**config.mk**
```make
export PLATFORM = asap7
export DESIGN_NAME = controle_ula_multiciclo
export DESIGN_NICKNAME = d
export VERILOG_FILES = /design/src/rtl/controle_ula_multiciclo.sv
export SDC_FILE = /design/constraint.sdc
export NUM_CORES = 1
export LEC_CHECK = 0
export BUFFER_PORTS_ARGS = -buffer_cell BUFx2_ASAP7_75t_R
export CAP_MARGIN = 20
export CORE_AREA = 2.5 2.5 6.9 9.2
export CORNER = TC
export CTS_CLUSTER_SIZE = 25
export DETAILED_ROUTE_END_ITERATION = 8
export DIE_AREA = 0 0 9.4 11.7
export PLACE_DENSITY = 0.81
export SKIP_CTS_REPAIR_TIMING = 1
export SYNTH_ARGS = -nofsm -noshare
export SYNTH_HDL_FRONTEND = slang
export SYNTH_SLANG_ARGS = --single-unit
```
**constraint.sdc**
```tcl
# times in ps, capacitances in fF
create_clock -name clock -period 650 [get_ports clock]
set_input_delay 162.5 -clock clock [delete_from_list [all_inputs] [get_ports clock]]
set_output_delay 162.5 -clock clock [all_outputs]
set_load 0.5 [all_outputs]
```
**src/rtl/controle_ula_multiciclo.sv**
```systemverilog
// Multicycle control FSM for the 8-bit Nrisc datapath.
// It decodes the latched opcode and drives the ULA operation, the ULA operand selects and the
// datapath enables. It also handshakes with memory and halts if memory stops responding.
module controle_ula_multiciclo #(
    parameter int unsigned MEM_TIMEOUT = 16
) (
    input  logic       clock,
    input  logic       resetn,
    input  logic [3:0] opcode,
    input  logic       zero,
    input  logic       mem_ready,
    output logic [2:0] ULAOp,
    output logic       ula_src_a,
    output logic [1:0] ula_src_b,
    output logic       pc_write,
    output logic       pc_src,
    output logic       ir_write,
    output logic       mem_read,
    output logic       mem_write,
    output logic       reg_write,
    output logic       mem_to_reg,
    output logic       halted,
    output logic       erro_mem
);

    localparam int unsigned CntW = $clog2(MEM_TIMEOUT + 1);

    typedef enum logic [3:0] {
        StFetch, StDecode, StExecR, StExecI, StWbUla, StAddr,
        StMem, StWbMem, StBranch, StJump, StHalt
    } state_e;

    state_e          state_q;
    logic [CntW-1:0] cnt_q;
    logic            erro_q;

    logic            is_lw;
    logic            is_imm;
    logic [2:0]      ula_exec;

    assign is_lw  = (opcode == 4'h8);
    assign is_imm = (opcode >= 4'h5) && (opcode <= 4'h7);

    // ULA operation for R and I arithmetic; R opcodes map directly onto the ULA encoding.
    always_comb begin
        ula_exec = 3'b000;
        if (opcode <= 4'h4) begin
            ula_exec = opcode[2:0];
        end else if (opcode == 4'h6) begin
            ula_exec = 3'b001;
        end else if (opcode == 4'h7) begin
            ula_exec = 3'b100;
        end
    end

    // State sequencing, memory wait counter and the sticky timeout flag.
    always_ff @(posedge clock or negedge resetn) begin
        if (!resetn) begin
            state_q <= StFetch;
            cnt_q   <= '0;
            erro_q  <= 1'b0;
        end else begin
            unique case (state_q)
                StFetch, StMem: begin
                    if (mem_ready) begin
                        cnt_q <= '0;
                        if (state_q == StFetch) begin
                            state_q <= StDecode;
                        end else begin
                            state_q <= is_lw ? StWbMem : StFetch;
                        end
                    end else if (cnt_q == CntW'(MEM_TIMEOUT - 1)) begin
                        cnt_q   <= '0;
                        erro_q  <= 1'b1;
                        state_q <= StHalt;
                    end else begin
                        cnt_q <= cnt_q + CntW'(1);
                    end
                end
                StDecode: begin
                    if (opcode <= 4'h4) begin
                        state_q <= StExecR;
                    end else if (opcode <= 4'h7) begin
                        state_q <= StExecI;
                    end else if (opcode <= 4'h9) begin
                        state_q <= StAddr;
                    end else if (opcode <= 4'hB) begin
                        state_q <= StBranch;
                    end else if (opcode == 4'hC) begin
                        state_q <= StJump;
                    end else begin
                        // 0xD/0xE are illegal and stop the machine just like halt.
                        state_q <= StHalt;
                    end
                end
                StExecR, StExecI: state_q <= StWbUla;
                StAddr: begin
                    cnt_q   <= '0;
                    state_q <= StMem;
                end
                StWbUla, StWbMem, StBranch, StJump: begin
                    cnt_q   <= '0;
                    state_q <= StFetch;
                end
                StHalt:  state_q <= StHalt;
                default: state_q <= StFetch;
            endcase
        end
    end

    // Output decode; everything is forced low while reset is held so nothing is issued then.
    always_comb begin
        ULAOp      = 3'b000;
        ula_src_a  = 1'b0;
        ula_src_b  = 2'b00;
        pc_write   = 1'b0;
        pc_src     = 1'b0;
        ir_write   = 1'b0;
        mem_read   = 1'b0;
        mem_write  = 1'b0;
        reg_write  = 1'b0;
        mem_to_reg = 1'b0;
        halted     = 1'b0;
        if (resetn) begin
            unique case (state_q)
                StFetch: begin
                    mem_read  = 1'b1;
                    ir_write  = 1'b1;
                    ula_src_b = 2'b01;
                    pc_write  = mem_ready;
                end
                StDecode: ;
                StExecR, StExecI, StWbUla: begin
                    ULAOp     = ula_exec;
                    ula_src_a = 1'b1;
                    ula_src_b = is_imm ? 2'b10 : 2'b00;
                    reg_write = (state_q == StWbUla);
                end
                StAddr, StMem: begin
                    ula_src_a = 1'b1;
                    ula_src_b = 2'b10;
                    mem_read  = (state_q == StMem) && is_lw;
                    mem_write = (state_q == StMem) && !is_lw;
                end
                StWbMem: begin
                    reg_write  = 1'b1;
                    mem_to_reg = 1'b1;
                end
                StBranch: begin
                    ULAOp     = 3'b001;
                    ula_src_a = 1'b1;
                    // opcode[0] distinguishes bne (0xB) from beq (0xA).
                    pc_write  = opcode[0] ? !zero : zero;
                end
                StJump: begin
                    pc_src   = 1'b1;
                    pc_write = 1'b1;
                end
                StHalt:  halted = 1'b1;
                default: ;
            endcase
        end
    end

    assign erro_mem = erro_q;

endmodule

```
# == After elaboration in Yosys (flattened, before gate mapping) ==
# Index checks and enable logic that the tools add are counted.
# totals
wordCells,80
ram_bits,0
latch_bits,0
mem_bits_ro,0
inputBits,8
register_bits,10
n_memories,0
# op_classes
n_reduce_logical,14
n_bitwise,1
shifts,0
n_eq_ne,16
n_mux,40
div_mod_pow,0
n_mul,0
order_cmp,5
addsub,1
# ops
op,n
$eq A4 B3 Y1 const B,6
$eq A4 B4 Y1 const B,5
$mux W4,5
$pmux W4 S5,1
$mux W3,6
$mux W1,16
$mux W5,2
$pmux W5 S2,1
$eq A4 B2 Y1 const B,2
$le A4 B3 Y1 const B,2
$le A4 B4 Y1 const B,2
$mux W2,4
$pmux W2 S3,1
$pmux W3 S2,1
$reduce_or A2 Y1,3
$reduce_or A6 Y1,1
$add A5 B1 Y5 const B,1
$eq A5 B4 Y1 const B,1
$reduce_or A5 Y1,1
$eq A4 B1 Y1 const B,1
$ge A4 B3 Y1 const B,1
$logic_not A4 Y1,1
$pmux W1 S2,2
$logic_and A1 B1 Y1,3
other kinds (7),8

# == Depth between registers and ports, before layout ==
# Gate-level depths: netlist (run 1).
# logic_depth
depth_word,7
depth_mapped,6
depth_no_buf,5

# == Least setup slack after synthesis (run 1) ==
# No wires, ideal clock.
# synth_timing
kind,input to output
from,input opcode[2]
to,output mem_read
slack_ps,212.3
arrival_time_ps,275.2
stages,5
path_cell_list,INVx1 AND3x1 AND3x1 OA211x2 AND2x2
# synth_between
elab_chain_cells,4
# synth_lines
item,line,rtl
from (decl),9,"input logic [3:0] opcode,"
$eq A4 B4 Y1,41,assign is_lw = (opcode == 4'h8);
$logic_and A1 B1 Y1,142,mem_read = (state_q == StMem) && is_lw;
$pmux W1 S2,125,unique case (state_q)
$mux W1,124,if (resetn) begin
to (decl),18,"output logic mem_read,"
# Every way passes these cells.

# == Worst setup path in the final report (run 1) ==
# Same ends and word-level chain as after synthesis.

==> results by group, run 1 <==
Worst setup path
  – Critical Path Source Type: primary input
  – Worst flop-to-flop path startpoint: state_q[1]
  – CP max FO: 7
  – Crit path kind: primary input to output port
  – Crit. End Element: output port
  – WP data arrival: 330 ps
  – Crit path to: mem_read
  – Worst setup startpoint: opcode[2]
  – Reg-to-Reg End: state_q[2]
  – Reg2Reg Depth: 5
  – WP data required: 488 ps
  – Reg2Reg Setup Slack: 378 ps

Floorplanning
  – Die Y: 11.70 um
  – Die width: 9.400 um
  – Core area: 27.99 um^2
  – Die area: 110.0 um^2
  – Ports: 23
  – Cell row count: 24
  – Starting Density: 47.29%

Synthesis
  – Synth area leader: DFFASRHQNx1
  – Synth area leaders: DFFASRHQNx1, AND3x1, OA21x2, AO21x1, AND2x2
  – Synth warn: 1
  – Avg Cell Area, Syn: 0.1172 um^2
  – Post-Syn Area: 13.24 um^2
  – Cells after Synth: 113
  – Top-area cell type share of the netlist area: 28.63%
  – Synth cell types: 27
  – Async set-reset flop share out of synthesis: 100.0%
  – Seq/Total Area, Yosys: 28.63%
  – Ys flop type: DFFASRHQNx1
  – #FFs+latches synth: 10

Global routing
  – Global-route usage over all layers: 3.205%
  – Number of global-route vias before repair: 1020
  – M4 Usage GRT: 1.367%
  – Grt M2 use: 5.525%
  – M3 Resource Use GR: 7.300%
  – Largest net degree at the start of global routing: 21
  – First-pass GRT wire length: 470 um
  – Gr ovfl total: 0
  – Busiest metal layer after global routing: M3

STA
  – Worst-Margin Slew: 97.45 ps
  – Final setup fails: 0
  – RSZ-0062 raised after global routing: false
  – Final worst-path cycle share: 75.77%
  – Final worst slack: 157.5 ps
  – Final Skew: 2.994 ps
  – Fin crit period: 492.5 ps
  – Fin Setup TNS: 0 ps
  – FMAX: 2030 MHz
  – Pins Over Slew Limit: 0
  – Slew headroom: 69.55%
  – Final hold violations: 0

Layout
  – Area growth syn-to-layout: 24.12%
  – # diodes: 0
  – Final-stage net count: 151
  – Fillers: 162
  – Final Instance Area: 16.43 um^2
  – Share of layout cells above drive strength 1: 40.14%

CTS
  – CTS buffer count: 3
  – Clock Pin Slew Worst Setup and Hold Paths: 21 ps
  – H-tree depth: 1
  – Clock Path Buffers: 2
  – Worst skew pair latency: 40 ps
  – Clk sink count: 10
  – CTS tree: built
  – Root Buffer: BUFx2

Place
  – Placed Area: 16.04 um^2
  – HPWL Detailed: 251.2 um
  – Count of input and output buffers: 22
  – GP Congestion: 0.5137
  – DP Worst Slack: 158.0 ps

Detailed routing
  – DRT Pass-1 Iters: 3
  – # DRC: 0
  – Wirelength per Cell: 1.558 um
  – Via count: 1111
  – Starting DRC count in detailed routing: 17
  – Drt total wl: 296 um
  – Vias per cell: 5.847
  – Antenna viol nets, final: 0

Hold path
  – Hold Path Class: flop to flop

Pwr
  – NetSw: 0.05470 mW
  – Sw frac: 43.61%
  – Flop pwr share: 26.9%
  – Pwr per Cell Area: 7633 nW/um^2
  – Max IR drop VDD: 0.002246 V
  – Clock share of power: 12.8%
  – LEAKAGE: 12.27 nW
  – Total chip power: 0.1254 mW
  – Comb pwr share: 60.3%
  – Internal power: 0.07072 mW

Outcome
  – Outcome: finished clean

Run
  – Max_cap viols: 0
[state kept, by name, summed over array words and instances, names as in the netlist]
register / flops
cnt_q: 5
state_q: 4
erro_mem: 1
[stage by stage]
step,instances,utilization [%],hold slack [ps]
after floorplan,122,-,59.78
after global placement,186,57.29,61.64
after detailed placement,186,57.29,62.97
after CTS,190,58.70,62.64
after global routing,190,58.70,65.20
final,190,58.70,62.41
[worst min path at each step]
stage / startpoint / endpoint / slack [ps] / cells past startpoint
after detailed placement: cnt_q[4] / cnt_q[4] / 63 / 1
after floorplan: cnt_q[2] / cnt_q[2] / 60 / 1
after CTS: cnt_q[2] / cnt_q[2] / 63 / 1
after global placement: cnt_q[2] / cnt_q[2] / 62 / 1
after global routing: cnt_q[4] / cnt_q[4] / 65 / 1
final: cnt_q[4] / cnt_q[4] / 62 / 1
[synth_stat cells (2+ instances only)]
library cell	n
INVx1	10
NAND2x1	8
AND4x1	3
BUFx6f	2
AND3x1	18
NOR2x1	4
AND2x2	9
OA211x2	3
OA21x2	12
OAI21x1	3
AO21x1	11
OR2x2	2
OR3x2	2
BUFx2	3
DFFASRHQNx1	10
OR3x1	2
[layer usage]
metal,up-vias,wire length [um]
M1,438,-
M2,601,93
M3,61,164
M4,11,30
M5,0,9
M6,0,0
M7,-,0
[worst max-delay path, cell delays in order]
cell,delay (ps)
BUFx2,23
INVx1,23
AND3x1,32
AND3x1,25
OA211x2,26
AND2x2,20
BUFx2,17
[layout by cell type, fill, tap and decap left out, types with 2 or more instances in the layout]
cell type	n
AND2x2	9
AND3x1	18
AND4x1	3
AO21x1	11
BUFx2	25
DFFASRHQNx1	10
INVx1	10
NAND2x1	8
NOR2x1	4
OA211x2	3
OA21x2	12
OAI21x1	3
OR2x2	2
OR3x1	2
OR3x2	2
TIEHIx1	10
[area by class of cell]
cell class / instances / area (um^2) / share of cell area (%)
tie cells: 10 / 0.4374 / 2.662
repair buffers: 22 / 1.604 / 9.760
clock buffers: 4 / 0.3937 / 2.396
well taps: 48 / 1.400 / 8.518
flip-flops and latches: 10 / 3.791 / 23.07
inverters: 11 / 0.4957 / 3.017
multi-input cells: 85 / 8.311 / 50.58
[cell families after synthesis]
group	count (synthesis)	synth area share [%]
compound gates	33	25.88
xor+xnor	2	2.533
flops	10	28.63
simple gates	50	34.36
other cells	1	0.3304
buf+inv	17	8.260
[power groups by stage]
stage / Combinational [mW] / Clock [mW] / Sequential [mW]
2_1_floorplan: 0.0753 / 0 / 0.0261
3_3_place_gp: 0.0746 / 0 / 0.0338
3_5_place_dp: 0.0757 / 0 / 0.0340
4_1_cts: 0.0758 / 0.0160 / 0.0336
5_1_grt: 0.0792 / 0.0166 / 0.0343
6_report: 0.0756 / 0.0161 / 0.0337
(Power assumes the default switching activity.)
==> run 2, diff against run 1 <==
clock period = 465 ps   (was 650 ps; I/O delays follow)
==> run 2 against run 1 <==
Net effect: clock power grew 42%; utilization stayed put; cell area did not move; critical endpoint is now ULAOp[2]; critical path depth fell by 1; register-to-register slack got worse by 190 ps; sequential share of layout area unchanged; sequential cell count unchanged; via count increased by 1.8%; sequential power rose by 40%.
==> results by group, run 2 (same netlist as run 1, synthesis figures left out) <==
Detailed routing
  – Wirelength per Cell: 1.611 um
  – DRT Pass-1 Iters: 3
  – Antenna viol nets, final: 0
  – Starting DRC count in detailed routing: 6
  – # DRC: 0
  – Vias per cell: 5.953
  – Via count: 1131
  – Drt total wl: 306 um

Worst setup path
  – WP data arrival: 298 ps
  – Critical Path Source Type: flop
  – Worst setup startpoint: state_q[2]
  – Reg2Reg Setup Slack: 192 ps
  – WP data required: 349 ps
  – Worst flop-to-flop path startpoint: state_q[1]
  – CP cell instances: INVx1, AND3x1, AO21x1, AND4x1, OA21x2, BUFx2
  – Crit. End Element: output port
  – Crit path depth: 6
  – Crit path kind: flop to output port
  – Reg2Reg Depth: 5
  – CP max FO: 8
  – Critical-path top delay cell: DFFASRHQNx1
  – Worst path bufs/invs: 2
  – Reg-to-Reg End: state_q[2]
  – Delay-heaviest family, CP: flip-flops
  – Crit path largest cell delay: 90 ps

Floorplanning
  – Die Y: 11.70 um
  – Cell row count: 24
  – Starting Density: 47.29%
  – Core area: 27.99 um^2
  – Ports: 23
  – Die width: 9.400 um
  – Die area: 110.0 um^2

CTS
  – Root Buffer: BUFx2
  – Worst skew pair latency: 40 ps
  – CTS buffer count: 3
  – Clk sink count: 10
  – CTS tree: built
  – Clock Path Buffers: 2
  – Clock Pin Slew Worst Setup and Hold Paths: 21 ps
  – H-tree depth: 1

STA
  – Final worst-path cycle share: 89.09%
  – Pins Over Slew Limit: 0
  – Fin crit period: 414.3 ps
  – Worst-Margin Slew: 102.2 ps
  – Final worst slack: 50.73 ps
  – Slew headroom: 68.07%
  – FMAX: 2414 MHz
  – Fin Setup TNS: 0 ps
  – Final setup fails: 0
  – Final Skew: 2.939 ps
  – Final hold violations: 0
  – RSZ-0062 raised after global routing: false

Pwr
  – Sw frac: 43.79%
  – Max IR drop VDD: 0.003101 V
  – Pwr per Cell Area: 10700 nW/um^2
  – NetSw: 0.07702 mW
  – Total chip power: 0.1759 mW
  – Comb pwr share: 60.2%
  – Flop pwr share: 26.8%
  – LEAKAGE: 12.27 nW
  – Clock share of power: 13.0%
  – Internal power: 0.09885 mW

Layout
  – FF/Latch Area: 3.791 um^2
  – Share of layout cells above drive strength 1: 40.14%
  – Area of the multi-input gates: 8.311 um^2
  – Fillers: 165
  – Final-stage net count: 151
  – Commonest non-fill, non-tap cell in the layout: BUFx2
  – Largest Register: cnt_q
  – Max reg flops: 5
  – # diodes: 0
  – Leading cell types in the layout, fill and taps excluded: BUFx2, AND3x1, OA21x2, AO21x1
  – Utilization after layout: 58.70%
  – Area growth syn-to-layout: 24.12%

Place
  – DP Worst Slack: 66.45 ps
  – HPWL Detailed: 251.7 um
  – Count of input and output buffers: 22
  – GP Congestion: 0.5137

Run
  – Max_cap viols: 0

Global routing
  – First-pass GRT wire length: 482 um
  – Number of global-route vias before repair: 1015
  – Gr ovfl total: 0
  – Global-route usage over all layers: 3.350%
  – Largest net degree at the start of global routing: 21

Hold path
  – Hold Path Class: flop to flop
  – Hold_sp: cnt_q[2]
  – Worst Hold Path EP: cnt_q[2]
  – WHS Path Cells: 1

Outcome
  – Outcome: finished clean
## run 2: metrics by stage
stage / instance area, um^2 / hold slack (ps) / std cells
after floorplan: 13.63 / 59.78 / 122
after global placement: 16.04 / 61.65 / 186
after detailed placement: 16.04 / 63.00 / 186
after CTS: 16.43 / 62.56 / 190
after global routing: 16.43 / 65.08 / 190
final: 16.43 / 62.10 / 190
## run 2: final cells by class
| class | count | share of cell area, % |
|---|---|---|
| clock buffer | 4 | 2.396 |
| inverter | 11 | 3.017 |
| timing repair buffer | 22 | 9.760 |
| tie | 10 | 2.662 |
| sequential | 10 | 23.07 |
| multi-input combinational | 85 | 50.58 |
| tap | 48 | 8.518 |
## run 2: worst max path at each step
stage / to / slack, ps
finish: ULAOp[2] / 51
global route: ULAOp[2] / 41
CTS: ULAOp[2] / 53
detailed placement: mem_read / 66
global placement: mem_read / 68
floorplan: mem_read / 120
## run 2: routing by layer
metal  vias to the layer above  track usage (%)  wire length (um)
M5                           0            1.511                12
M4                          13            1.478                27
M7                           -                0                 0
M1                         438                -                 -
M6                           0                0                 0
M2                         619            5.846               100
M3                          61            7.327               166
## run 2: power by group through the flow
stage          combinational (mW)  clock [mW]  sequential (mW)
3_3_place_gp                0.104           0           0.0473
3_5_place_dp                0.106           0           0.0474
6_report                    0.106      0.0228           0.0472
2_1_floorplan               0.105           0           0.0365
5_1_grt                     0.111      0.0239           0.0479
4_1_cts                     0.106      0.0229           0.0469
